[config.mk]
export PLATFORM = asap7
export DESIGN_NAME = booth2_operand_prep
export DESIGN_NICKNAME = d
export VERILOG_FILES = /design/src/rtl/booth2_operand_prep.sv
export SDC_FILE = /design/constraint.sdc
export NUM_CORES = 1
export LEC_CHECK = 0
export BUFFER_PORTS_ARGS = -buffer_cell BUFx4_ASAP7_75t_R
export CAP_MARGIN = 25
export CORE_MARGIN = 1.5
export CORE_UTILIZATION = 45
export CORNER = BC
export CTS_CLUSTER_SIZE = 16
export DETAILED_ROUTE_END_ITERATION = 6
export HOLD_SLACK_MARGIN = 3.0
export MAX_ROUTING_LAYER = M5
export PLACE_DENSITY = 0.78
export RECOVER_POWER = 25
export SYNTH_ARGS = -nofsm -noshare
export SYNTH_HDL_FRONTEND = slang
export SYNTH_SLANG_ARGS = --single-unit
[constraint.sdc]
# times in ps, capacitances in fF
create_clock -name clk -period 220 [get_ports clk]
set_input_delay 11 -clock clk [delete_from_list [all_inputs] [get_ports clk]]
set_output_delay 11 -clock clk [all_outputs]
set_load 2 [all_outputs]
[src/rtl/booth2_operand_prep.sv]
// Operand prep for the 16x16 Booth-2 multiplier: registers A, -A and the eight radix-4 codes of B behind a 2-entry skid buffer.
// Optional `define BOOTH2_PREP_ZERO_DETECT_EN adds out_zero, flagged when either operand is zero.
module booth2_operand_prep #(
  parameter int WIDTH  = 16,
  parameter int NUM_PP = 8
) (
  input  logic                      clk,
  input  logic                      rst_n,
  input  logic                      in_valid,
  output logic                      in_ready,
  input  logic [WIDTH-1:0]          in_A,
  input  logic [WIDTH-1:0]          in_B,
  output logic                      out_valid,
  input  logic                      out_ready,
  output logic [WIDTH-1:0]          A,
  output logic [WIDTH-1:0]          inversed_A,
  output logic [1:0]                code_pp1,
  output logic [3*(NUM_PP-1)-1:0]   code_pp
`ifdef BOOTH2_PREP_ZERO_DETECT_EN
  ,
  output logic                      out_zero
`endif
);

  localparam int CW     = 3 * (NUM_PP - 1);
  localparam int BASE_W = 2 * WIDTH + 2 + CW;
`ifdef BOOTH2_PREP_ZERO_DETECT_EN
  localparam int BW     = BASE_W + 1;
`else
  localparam int BW     = BASE_W;
`endif

  // Bundle layout, LSB first: codes, code_pp1, A, -A, [zero flag]
  localparam int C1_LO  = CW;
  localparam int A_LO   = CW + 2;
  localparam int NEG_LO = CW + 2 + WIDTH;

  logic [WIDTH-1:0] neg_a;
  logic [CW-1:0]    codes_new;
  logic [BW-1:0]    bundle_new;

  logic [BW-1:0]    main_q, main_d;
  logic [BW-1:0]    skid_q, skid_d;
  logic             main_valid_q, main_valid_d;
  logic             skid_valid_q, skid_valid_d;
  logic             in_ready_q, in_ready_d;

  logic             in_xfer;
  logic             out_xfer;

  assign neg_a = (~in_A) + WIDTH'(1);

  // Group gi overlaps the previous group by one bit: {B[2gi+1], B[2gi], B[2gi-1]}
  genvar gi;
  generate
    for (gi = 1; gi < NUM_PP; gi++) begin : g_code
      assign codes_new[3*gi-1 -: 3] = in_B[2*gi+1 -: 3];
    end
  endgenerate

  assign bundle_new[CW-1:0]                = codes_new;
  assign bundle_new[C1_LO+1:C1_LO]         = in_B[1:0];
  assign bundle_new[A_LO+WIDTH-1:A_LO]     = in_A;
  assign bundle_new[NEG_LO+WIDTH-1:NEG_LO] = neg_a;
`ifdef BOOTH2_PREP_ZERO_DETECT_EN
  assign bundle_new[BW-1] = (in_A == '0) || (in_B == '0);
`endif

  assign in_xfer  = in_valid & in_ready_q;
  assign out_xfer = main_valid_q & out_ready;

  always_comb begin
    main_d       = main_q;
    skid_d       = skid_q;
    main_valid_d = main_valid_q;
    skid_valid_d = skid_valid_q;
    if (out_xfer) begin
      if (skid_valid_q) begin
        main_d = skid_q;
        if (in_xfer) begin
          skid_d = bundle_new;
        end else begin
          skid_valid_d = 1'b0;
        end
      end else if (in_xfer) begin
        main_d = bundle_new;
      end else begin
        main_valid_d = 1'b0;
      end
    end else if (in_xfer) begin
      if (!main_valid_q) begin
        main_d       = bundle_new;
        main_valid_d = 1'b1;
      end else begin
        skid_d       = bundle_new;
        skid_valid_d = 1'b1;
      end
    end
    // Registered ready: only the skid occupancy decides, never out_ready directly
    in_ready_d = ~skid_valid_d;
  end

  always_ff @(posedge clk or negedge rst_n) begin
    if (!rst_n) begin
      main_q       <= '0;
      skid_q       <= '0;
      main_valid_q <= 1'b0;
      skid_valid_q <= 1'b0;
      in_ready_q   <= 1'b0;
    end else begin
      main_q       <= main_d;
      skid_q       <= skid_d;
      main_valid_q <= main_valid_d;
      skid_valid_q <= skid_valid_d;
      in_ready_q   <= in_ready_d;
    end
  end

  assign in_ready   = in_ready_q;
  assign out_valid  = main_valid_q;
  assign code_pp    = main_q[CW-1:0];
  assign code_pp1   = main_q[C1_LO+1:C1_LO];
  assign A          = main_q[A_LO+WIDTH-1:A_LO];
  assign inversed_A = main_q[NEG_LO+WIDTH-1:NEG_LO];
`ifdef BOOTH2_PREP_ZERO_DETECT_EN
  assign out_zero   = main_q[BW-1];
`endif

endmodule

After elaboration in Yosys (flattened, before gate mapping)

Cells that the tools add are included.

Input port bits: 36
Register bits: 113

Equality and inequality tests: 4
Reduce and logical (&&, ||, !) cells: 6
Add/sub/neg operators: 1
Mux-type cells: 18
Bitwise operators: 4

Operator list:

| operator                | number |
|---|---|
| $mux W55                | 9 |
| $add A16 B1 Y16 const B | 1 |
| $not A16 Y16            | 1 |
| $mux W1                 | 9 |
| $reduce_and A3 Y1       | 3 |
| $ne A2 B2 Y1 const B    | 3 |
| $reduce_bool A2 Y1      | 3 |
| $and A1 B1 Y1           | 2 |
| $ne A2 B1 Y1 const B    | 1 |
| $not A1 Y1              | 1 |

Longest topological paths before layout

Gate-level depths: netlist of the first run.

Depth in word-level cells: 5
Gate-level depth with buffers: 7
Mapped depth without buffers: 5

Worst setup path before layout of the first run

No wires, ideal clock.

Kind: register to register
Start point: register skid_valid_q
End point: register main_q[54]
Path slack: 40.3 ps
Data required time: 205.4 ps
Buffers on the path: 2
Stages on the path, launching flop included: 6
Arrival: 165.1 ps
Clock period less this slack: 179.7 ps
Path through: DFFASRHQNx1 -> AO21x1 -> AND3x1 -> BUFx2 -> BUFx2 -> AO21x2

Longest elaborated chain between the ends: 2
Elaborated cells on any way between the ends: 4
Classes of those cells: 2 x mux; 2 x reduce/logical

RTL lines:

| what                                                     | RTL line | source |
|---|---|---|
| from (decl)                                              | 45       | `logic skid_valid_q, skid_valid_d;` |
| from (signal assigned)                                   | 114      | `skid_valid_q <= skid_valid_d;` |
| $reduce_bool A2 Y1 (no line) or $mux W55 (tied branches) | n/a      |  |
| $reduce_and A3 Y1 (no line) or $mux W55 (tied branches)  | n/a      |  |
| to (signal assigned)                                     | 111      | `main_q <= main_d;` |
| to (decl)                                                | 42       | `logic [BW-1:0] main_q, main_d;` |

Parallel ways exist; a longest one is shown, timed or not.
A chain may end at the register's enable or synchronous reset.

Worst setup path in the final report of the first run

Start point: register skid_valid_q
End point: register skid_q[12]

Longest elaborated chain between the ends: 2

RTL lines:

| what                        | RTL line | source |
|---|---|---|
| $ne A2 B2 Y1 (no line)      | n/a      |  |
| $reduce_and A3 Y1 (no line) | n/a      |  |
| to (signal assigned)        | 112      | `skid_q <= skid_d;` |
| to (decl)                   | 43       | `logic [BW-1:0] skid_q, skid_d;` |

No other way between the ends.

==> impl_metrics.yaml, run 1 <==
sta:
  worstMarginPinSlew_ps: 147
  finalMaxSlewViolations: 0
  period_share_pct: 98.1
  relSlewSlack_pct: 54.0
  tns_ps: 0
  min_period_ps: 216
  setup_viol: 0
  clock.fmax_mhz: 4630
  hold_violations: 0
  fin_skew_ps: 2.79
  rsz0062_at_grt: "no"
clock_tree:
  clkLatencyLatePin_ps: 49
  cts_buffers: 9
  tritoncts: "done"
  clk_pin_slew_worst_paths_ps: 20
  cts_setup_buffers: 0
  ctsResizeCount: 0
  cts-htree-levels: 3
  cts_sinks: 97
  cts_root_buffer: "BUFx4"
  cts.path.max_buffers: 2
global_routing:
  grt_max_degree: 43
  grt_pass1_wl_um: 2380
  grt_overflow: 0
  grt_pass1_vias: 4752
  grt_usage_pct: 10.4
floorplan:
  die_height_um: 15.1
  initial_core_util_pct: 45.9
  die_x_um: 15.1
  core-area_um2: 144
  ios: 93
  die_area_um2: 228
  placementRows: 44
yosys:
  ys.flop_type: "DFFASRHQNx1"
  synth-async-reset-ratio_pct: 100
  synth_cell_types: 28
  yosys_warnings: 1
  synth_area_um2: 66.0
  syn_area_per_cell_um2: 0.158
  ys_ff_latch: 97
  ys_seq_area_share_pct: 55.7
  netlist_instances: 417
critical_path:
  cp-start-kind: "register"
  r2r_cells: 6
  crit_type: "register to register"
  end_kind: "register"
  cp.arrival_ps: 251
  crit_required_ps: 255
  cp_max_fo: 27
power_and_ir_drop:
  finalPower_uw: 3310
  switchingPower_uw: 1170
  p_seq_share_pct: 41.9
  p_leak_uw: 0.0401
  switching_share_pct: 35.3
  intPower_uw: 2140
  power_density_nw_per_um2: 36700
  ir_drop_v: 0.00820
  clkPwrFrac_pct: 12.7
  power_frac_comb_pct: 45.5
min_path:
  holdPathStages: 4
  hold_class: "input port to register"
finish:
  nFillCells: 696
  finalCoreUtilization_pct: 62.7
  area_delta_synth_final_pct: 36.5
  multi_input_area_um2: 24.3
  layout_common_cells: "BUFx4, BUFx2, DFFASRHQNx1, TIEHIx1, AO21x1"
  drive_gt1_share_pct: 37.7
  fin_nets: 729
  layout_commonest_cell: "BUFx4"
  antenna_cells: 0
  seqCellArea_um2: 36.8
routing:
  wire_per_inst_um: 1.88
  drc: 0
  vias: 4923
  routed_wl_um: 1480
  drtIter0Drc: 170
  drt_pass1_iterations: 3
  ant_nets: 0
  routed_via_density: 6.27
outcome:
  status: "completed"
run:
  maxCapViolations: 0
placement:
  gp_congestion: 0.584
  io_buffers: 92
  dpl.hpwl_um: 997
-- synth_stat cells (2+ instances only) --
master | instances | area [um^2]
NAND2x1 | 6 | 0.525
INVx1 | 60 | 2.62
OA21x2 | 4 | 0.408
NOR2x1 | 43 | 3.76
OA222x2 | 8 | 1.40
XOR2x2 | 5 | 0.802
AND2x2 | 8 | 0.700
DFFASRHQNx1 | 97 | 36.8
OR3x1 | 4 | 0.350
OAI21x1 | 4 | 0.467
AO21x2 | 2 | 0.204
OAI22x1 | 38 | 5.54
XNOR2x2 | 5 | 0.802
AO21x1 | 77 | 6.74
OR2x2 | 8 | 0.700
BUFx3 | 3 | 0.262
AOI21x1 | 6 | 0.700
BUFx2 | 29 | 2.11
-- sequential cells by signal, indices dropped and copies added (netlist names) --
| name | count |
|---|---|
| out_valid | 1 |
| main_q | 47 |
| skid_q | 47 |
| skid_valid_q | 1 |
| in_ready | 1 |
-- stage by stage --
| stage | hold slack (ps) | worst slack (ps) | cells | cell area (um^2) |
|---|---|---|---|---|
| final | 5.23 | 4.24 | 785 | 90.1 |
| after floorplan | -5.90 | 40.3 | 513 | 70.2 |
| after detailed placement | 25.2 | 25.4 | 673 | 81.2 |
| after global placement | 24.2 | 26.3 | 673 | 81.2 |
| after CTS | 3.04 | 10.9 | 780 | 89.8 |
| after global routing | 3.05 | 0.417 | 785 | 90.1 |
-- layer usage --
| layer | track usage, % | up-vias | routed length [um] |
|---|---|---|---|
| M6 | - | 0 | 0 |
| M2 | 18.4 | 2703 | 535 |
| M3 | 15.9 | 334 | 735 |
| M4 | 1.93 | 51 | 149 |
| M1 | - | 1835 | - |
| M7 | - | - | 0 |
| M5 | 2.84 | 0 | 53 |
-- worst paths after layout --
path	start	end	slack, ps
hold / removal	in_B[4]	skid_q[4]$_DFFE_PN0P_	5
min in group asynchronous	rst_n	skid_q[46]$_DFFE_PN0P_	12
hold reg to reg	skid_q[44]$_DFFE_PN0P_	skid_q[44]$_DFFE_PN0P_	38
setup / recovery	skid_valid_q$_DFF_PN0_	skid_q[12]$_DFFE_PN0P_	4
setup reg to reg	skid_valid_q$_DFF_PN0_	skid_q[12]$_DFFE_PN0P_	4
max in group asynchronous	rst_n	main_q[50]$_DFFE_PN0P_	159
-- worst max-delay path, cell delays in order, from the launching register on --
cell and delay (ps):
DFFASRHQNx1 54, AO21x1 33, NOR2x2 34, BUFx6f 28, NOR2x1 12, AO21x1 13
BUFx2 13
-- area by class of cell --
class / instances / share of cell area (%)
clock buffer: 14 / 2.01
clock inverter: 1 / 0.0809
inverter: 60 / 2.91
multi-input combinational: 227 / 27.0
sequential: 97 / 40.8
tap: 88 / 2.85
tie: 97 / 4.71
timing repair buffer: 201 / 19.7
-- power groups by stage --
stage                     Clock [uW]  Combinational (uW)  Sequential, uW
after detailed placement           0                1420            1410
after global placement             0                1410            1400
final                            420                1500            1390
after floorplan                    0                 989            1380
after global routing             441                1570            1400
after CTS                        424                1510            1390
-- cells by family after synthesis --
family | Yosys count | share of synthesized area (%)
AO/OA/AOI/OAI | 141 | 23.8
flip-flops | 97 | 55.7
other | 1 | 0.0663
buffers and inverters | 92 | 7.58
XOR/XNOR | 10 | 2.43
AND/OR/NAND/NOR | 76 | 10.4
-- repair_timing --
item / in CTS / in global routing
endpoints found under the hold margin: 120 / 7
setup endpoints to repair: 0 / 0
hold buffers: 92 / 5
No activity file was read; power rests on OpenSTA's default activity.
==> inputs of run 2 (changes only) <==
--- a/config.mk
+++ b/config.mk
@@ -7,7 +7,7 @@
 export LEC_CHECK = 0
 export BUFFER_PORTS_ARGS = -buffer_cell BUFx4_ASAP7_75t_R
 export CAP_MARGIN = 25
-export CORE_MARGIN = 1.5
+export CORE_MARGIN = 2.5
 export CORE_UTILIZATION = 45
 export CORNER = BC
 export CTS_CLUSTER_SIZE = 16
==> run 2 against run 1 <==
Compared with the run above:
- core utilization increased by 0.067 points
- non-clock buffer count decreased by 6
- hold slack got worse by 0.099 ps
- final cell count decreased by 0.76%
- total power decreased by 0.11%
- combinational power about the same
- clock-buffer cell count unchanged
- largest cell class unchanged
==> impl_metrics.yaml, run 2 (same netlist as run 1, synthesis figures left out) <==
finish:
  antenna_cells: 0
  design_area_um2: 89.8
  layout_common_cells: "BUFx4, DFFASRHQNx1, TIEHIx1"
  area_delta_synth_final_pct: 36.0
  drive_gt1_share_pct: 37.2
  fin_nets: 723
  layout_commonest_cell: "BUFx4"
  reg_top3: "main_q: 47 flops, skid_q: 47 flops"
  finalCoreUtilization_pct: 62.8
min_path:
  hold_class: "input port to register"
  holdPathStages: 4
  hp-start: "in_B[0]"
  holdPathEnd: "main_q[21]$_DFFE_PN0P_"
clock_tree:
  cts-htree-levels: 3
  postCtsHoldBufs: 78
  clk_pin_slew_worst_paths_ps: 20
  cts_sinks: 97
  cts_setup_buffers: 0
  cts_buffers: 9
  clkLatencyLatePin_ps: 48
  tritoncts: "done"
  ctsResizeCount: 0
  cts.path.max_buffers: 2
  cts_root_buffer: "BUFx4"
sta:
  relSlewSlack_pct: 53.6
  period_share_pct: 93.5
  finalMaxSlewViolations: 0
  tns_ps: 0
  fin_ws_ps: 14.4
  setup_viol: 0
  worstMarginPinSlew_ps: 149
  hold_violations: 0
  clock.fmax_mhz: 4860
  min_period_ps: 206
  rsz0062_at_grt: "no"
  fin_skew_ps: 3.30
critical_path:
  cpMaxStageDelayCell: "DFFASRHQNx1"
  crit_chain: "NOR2x1 > OA21x2 > BUFx6f > OAI22x1 > AO21x1 > BUFx2"
  crit_required_ps: 255
  crit_type: "register to register"
  cp-start-kind: "register"
  r2r-start: "skid_valid_q$_DFF_PN0_"
  end_kind: "register"
  reg2reg_slack_ps: 14
  cp_max_fo: 17
  cp.arrival_ps: 241
  critical-path-max-stage-delay_ps: 54
  r2r_cells: 6
  rr_endpoint: "main_q[22]$_DFFE_PN0P_"
global_routing:
  grt_pass1_vias: 4674
  grt_max_degree: 42
  grt_overflow: 0
  grt_usage_pct: 8.52
  grt_pass1_wl_um: 2520
routing:
  vias: 4964
  routed_via_density: 6.37
  routed_wl_um: 1590
  drc: 0
  drtIter0Drc: 110
  drt_pass1_iterations: 3
  wire_per_inst_um: 2.04
  ant_nets: 0
placement:
  place_ws_ps: 25.3
  io_buffers: 92
  gp_congestion: 0.622
  dpl.hpwl_um: 1130
  post_dp_cell_area_um2: 81.4
floorplan:
  die_height_um: 17.1
  die_x_um: 17.1
  die_area_um2: 293
  initial_core_util_pct: 46.1
  ios: 93
  placementRows: 44
  core-area_um2: 143
power_and_ir_drop:
  finalPower_uw: 3310
  p_leak_uw: 0.0401
  ir_drop_v: 0.00854
  power_density_nw_per_um2: 36800
run:
  maxCapViolations: 0
outcome:
  status: "completed"
[run 2: stage by stage]
stage | hold slack, ps | cells
2_1_floorplan | -5.90 | 513
3_3_place_gp | 24.5 | 674
3_5_place_dp | 25.2 | 674
4_1_cts | 3.00 | 767
5_1_grt | 3.02 | 779
6_report | 5.13 | 779
[run 2: area by class of cell]
cell class | instances | area (um^2)
Sequential cell | 97 | 36.8
Clock buffer | 14 | 1.81
Tap cell | 88 | 2.57
Inverter | 60 | 2.62
Clock inverter | 1 | 0.0729
Fill cell | 708 | 53.3
Multi-Input combinational cell | 227 | 24.3
Tie cell | 97 | 4.24
Timing Repair Buffer | 195 | 17.4
[run 2: how the worst max path moves through the flow]
stage	start	end	slack (ps)	cells past startpoint
after global placement	in_A[2]	skid_q[54]$_DFFE_PN0P_	26	6
after floorplan	skid_valid_q$_DFF_PN0_	main_q[54]$_DFFE_PN0P_	40	5
after detailed placement	in_A[2]	skid_q[54]$_DFFE_PN0P_	25	6
after CTS	skid_valid_q$_DFF_PN0_	main_q[22]$_DFFE_PN0P_	17	6
after global routing	skid_valid_q$_DFF_PN0_	main_q[19]$_DFFE_PN0P_	9	6
final	skid_valid_q$_DFF_PN0_	main_q[22]$_DFFE_PN0P_	14	6
[run 2: worst max-delay path, delay by kind of cell (launching register included)]
kind / cells / cell delay [ps]
flops: 1 / 54
simple gates: 1 / 20
compound gates: 3 / 65
buf+inv: 2 / 43
[run 2: power breakdown]
part / total [uW] / internal, uW / switching (uW)
clock: 420 / 208 / 212
combinational: 1500 / 809 / 692
sequential: 1390 / 1110 / 274
[run 2: metal layers]
| metal | share of wire, % | track usage, % | vias up | wire (um) |
|---|---|---|---|---|
| M4 | 10 | 2.25 | 56 | 160 |
| M2 | 37 | 14.4 | 2771 | 583 |
| M7 | 0 | - | - | 0 |
| M3 | 50 | 13.2 | 314 | 789 |
| M5 | 3.5 | 1.87 | 0 | 55 |
| M6 | 0 | - | 0 | 0 |
| M1 | - | - | 1823 | - |
==> inputs of run 3 (changes only) <==
==> constraint.sdc (replaced) <==
# times in ps, capacitances in fF
create_clock -name clk -period 240 [get_ports clk]
set_input_delay 12 -clock clk [delete_from_list [all_inputs] [get_ports clk]]
set_output_delay 12 -clock clk [all_outputs]
set_load 2 [all_outputs]
==> run 3 against run 2 <==
Compared with the run above:
- the flow now finishes with violations (capacitance limit, slew limit)
- worst setup slack improved by 20 ps
- total power shrank 9.9%
- maximum frequency grew 0.23%
- largest cell class unchanged
- via count fell by 3.6%
- combinational power is 11% lower
- core utilization fell by 1.3 points
==> impl_metrics.yaml, run 3 (same netlist as run 1, synthesis figures left out) <==
clock_tree:
  ctsResizeCount: 0
  clk_pin_slew_worst_paths_ps: 20
  cts_root_buffer: "BUFx4"
  cts_sinks: 97
  tritoncts: "done"
  cts-htree-levels: 3
  cts_buffers: 9
  cts.path.max_buffers: 2
  clkLatencyLatePin_ps: 48
sta:
  fin_skew_ps: 2.73
  setup_viol: 0
  min_period_ps: 205
  clock.fmax_mhz: 4870
  rsz0062_at_grt: "no"
  tns_ps: 0
  finalMaxSlewViolations: 98
  period_share_pct: 85.5
  relSlewSlack_pct: -34.4
  worstMarginPinSlew_ps: 430
  worst_hold_slack_ps: 4.87
  hold_violations: 0
finish:
  antenna_cells: 0
  seqCellArea_um2: 36.8
  design_area_um2: 87.9
  fin_nets: 701
  nFillCells: 726
  layout_commonest_cell: "BUFx4"
  drive_gt1_share_pct: 35.1
  multi_input_area_um2: 24.3
  area_delta_synth_final_pct: 33.2
  reg_top3: "main_q: 47 flops, skid_q: 47 flops"
  layout_common_cells: "BUFx4, DFFASRHQNx1, TIEHIx1"
floorplan:
  initial_core_util_pct: 46.1
  die_height_um: 17.1
  ios: 93
  placementRows: 44
  core-area_um2: 143
  die_x_um: 17.1
  die_area_um2: 293
critical_path:
  crit_type: "register to register"
  cp_top_family: "compound AO/OA/AOI/OAI gates"
  crit_required_ps: 276
  critical-path-max-stage-delay_ps: 54
  cpMaxStageDelayCell: "DFFASRHQNx1"
  cp.arrival_ps: 241
  crit_chain: "NOR2x1 > OA21x2 > BUFx6f > OAI22x1 > AO21x1"
  cp-start-kind: "register"
  cp.depth: 5
  r2r_cells: 5
  end_kind: "register"
  critPathBufInv: 1
  cp_max_fo: 17
global_routing:
  grt_pass1_vias: 4580
  grt_pass1_wl_um: 2430
  grt_overflow: 0
  grt_usage_pct: 8.14
  grt_max_degree: 98
routing:
  drc: 0
  vias: 4783
  routed_via_density: 6.32
  ant_nets: 0
  drtIter0Drc: 142
  wire_per_inst_um: 2.00
  drt_pass1_iterations: 4
  routed_wl_um: 1510
power_and_ir_drop:
  p_leak_uw: 0.0386
  ir_drop_v: 0.00696
  power_density_nw_per_um2: 33900
outcome:
  status: "finished, violations left"
  violations: "capacitance limit, slew limit"
min_path:
  hold_class: "input port to register"
  holdPathStages: 4
placement:
  io_buffers: 92
  post_dp_cell_area_um2: 80.8
  gp_congestion: 0.616
  dpl.hpwl_um: 1050
run:
  maxCapViolations: 1
[run 3: changes by cell type in the layout (fill, tap and decap cells not counted)]
cell	previous run	this run
BUFx3	5	4
INVx4	0	1
BUFx8	2	1
BUFx4	101	100
BUFx2	93	76
INVx3	1	0
BUFx6f	6	4
[run 3: final cells by class]
type	instances	share of cell area, %
Clock buffer	14	1.94
Clock inverter	1	0.0995
Inverter	60	2.99
Multi-Input combinational cell	227	27.6
Sequential cell	97	41.8
Tap cell	88	2.92
Tie cell	97	4.83
Timing Repair Buffer	173	17.8
[run 3: repair_timing]
item / CTS / global route
hold buffers: 69 / 4
hold endpoints to repair: 104 / 5
setup buffers: 0 / 0
endpoints found under the setup margin: 0 / 0
[run 3: power by group]
group	internal, uW	switching [uW]	total [uW]	leakage (uW)
sequential	1020	251	1270	0.0112
clock	178	197	375	0.00145
combinational	715	617	1330	0.0260
total	1920	1060	2980	0.0386
[run 3: per-stage QoR]
step | cells | total power, uW | worst slack, ps | util (%)
after floorplan | 513 | 2170 | 60.3 | -
after global placement | 669 | 2580 | 45.1 | 56.5
after detailed placement | 669 | 2600 | 43.9 | 56.5
after CTS | 753 | 3000 | 41.4 | 61.3
after global routing | 757 | 3090 | 29.5 | 61.5
final | 757 | 2980 | 34.9 | 61.5
[run 3: worst register-to-register path, stage by stage (launching register included)]
cell	delay (ps)
DFFASRHQNx1	54
NOR2x1	20
OA21x2	42
BUFx6f	40
OAI22x1	24
AO21x1	14
[run 3: worst paths after layout]
kind	from	to	slack (ps)
min in group asynchronous	rst_n	main_q[20]$_DFFE_PN0P_	10
min	in_B[3]	main_q[3]$_DFFE_PN0P_	5
min reg2reg	skid_q[45]$_DFFE_PN0P_	skid_q[45]$_DFFE_PN0P_	38
max	skid_valid_q$_DFF_PN0_	main_q[25]$_DFFE_PN0P_	35
max reg2reg	skid_valid_q$_DFF_PN0_	main_q[25]$_DFFE_PN0P_	35
max in group asynchronous	rst_n	main_q[10]$_DFFE_PN0P_	109
[run 3: metal layers]
metal	track usage [%]	wire length (um)	share of wire, %	up-vias
M2	14.4	583	39	2658
M5	1.68	46	3.0	0
M4	2.32	153	10	56
M3	12.1	731	48	290
M1	-	-	-	1779
M7	-	0	0	-
M6	-	0	0	0
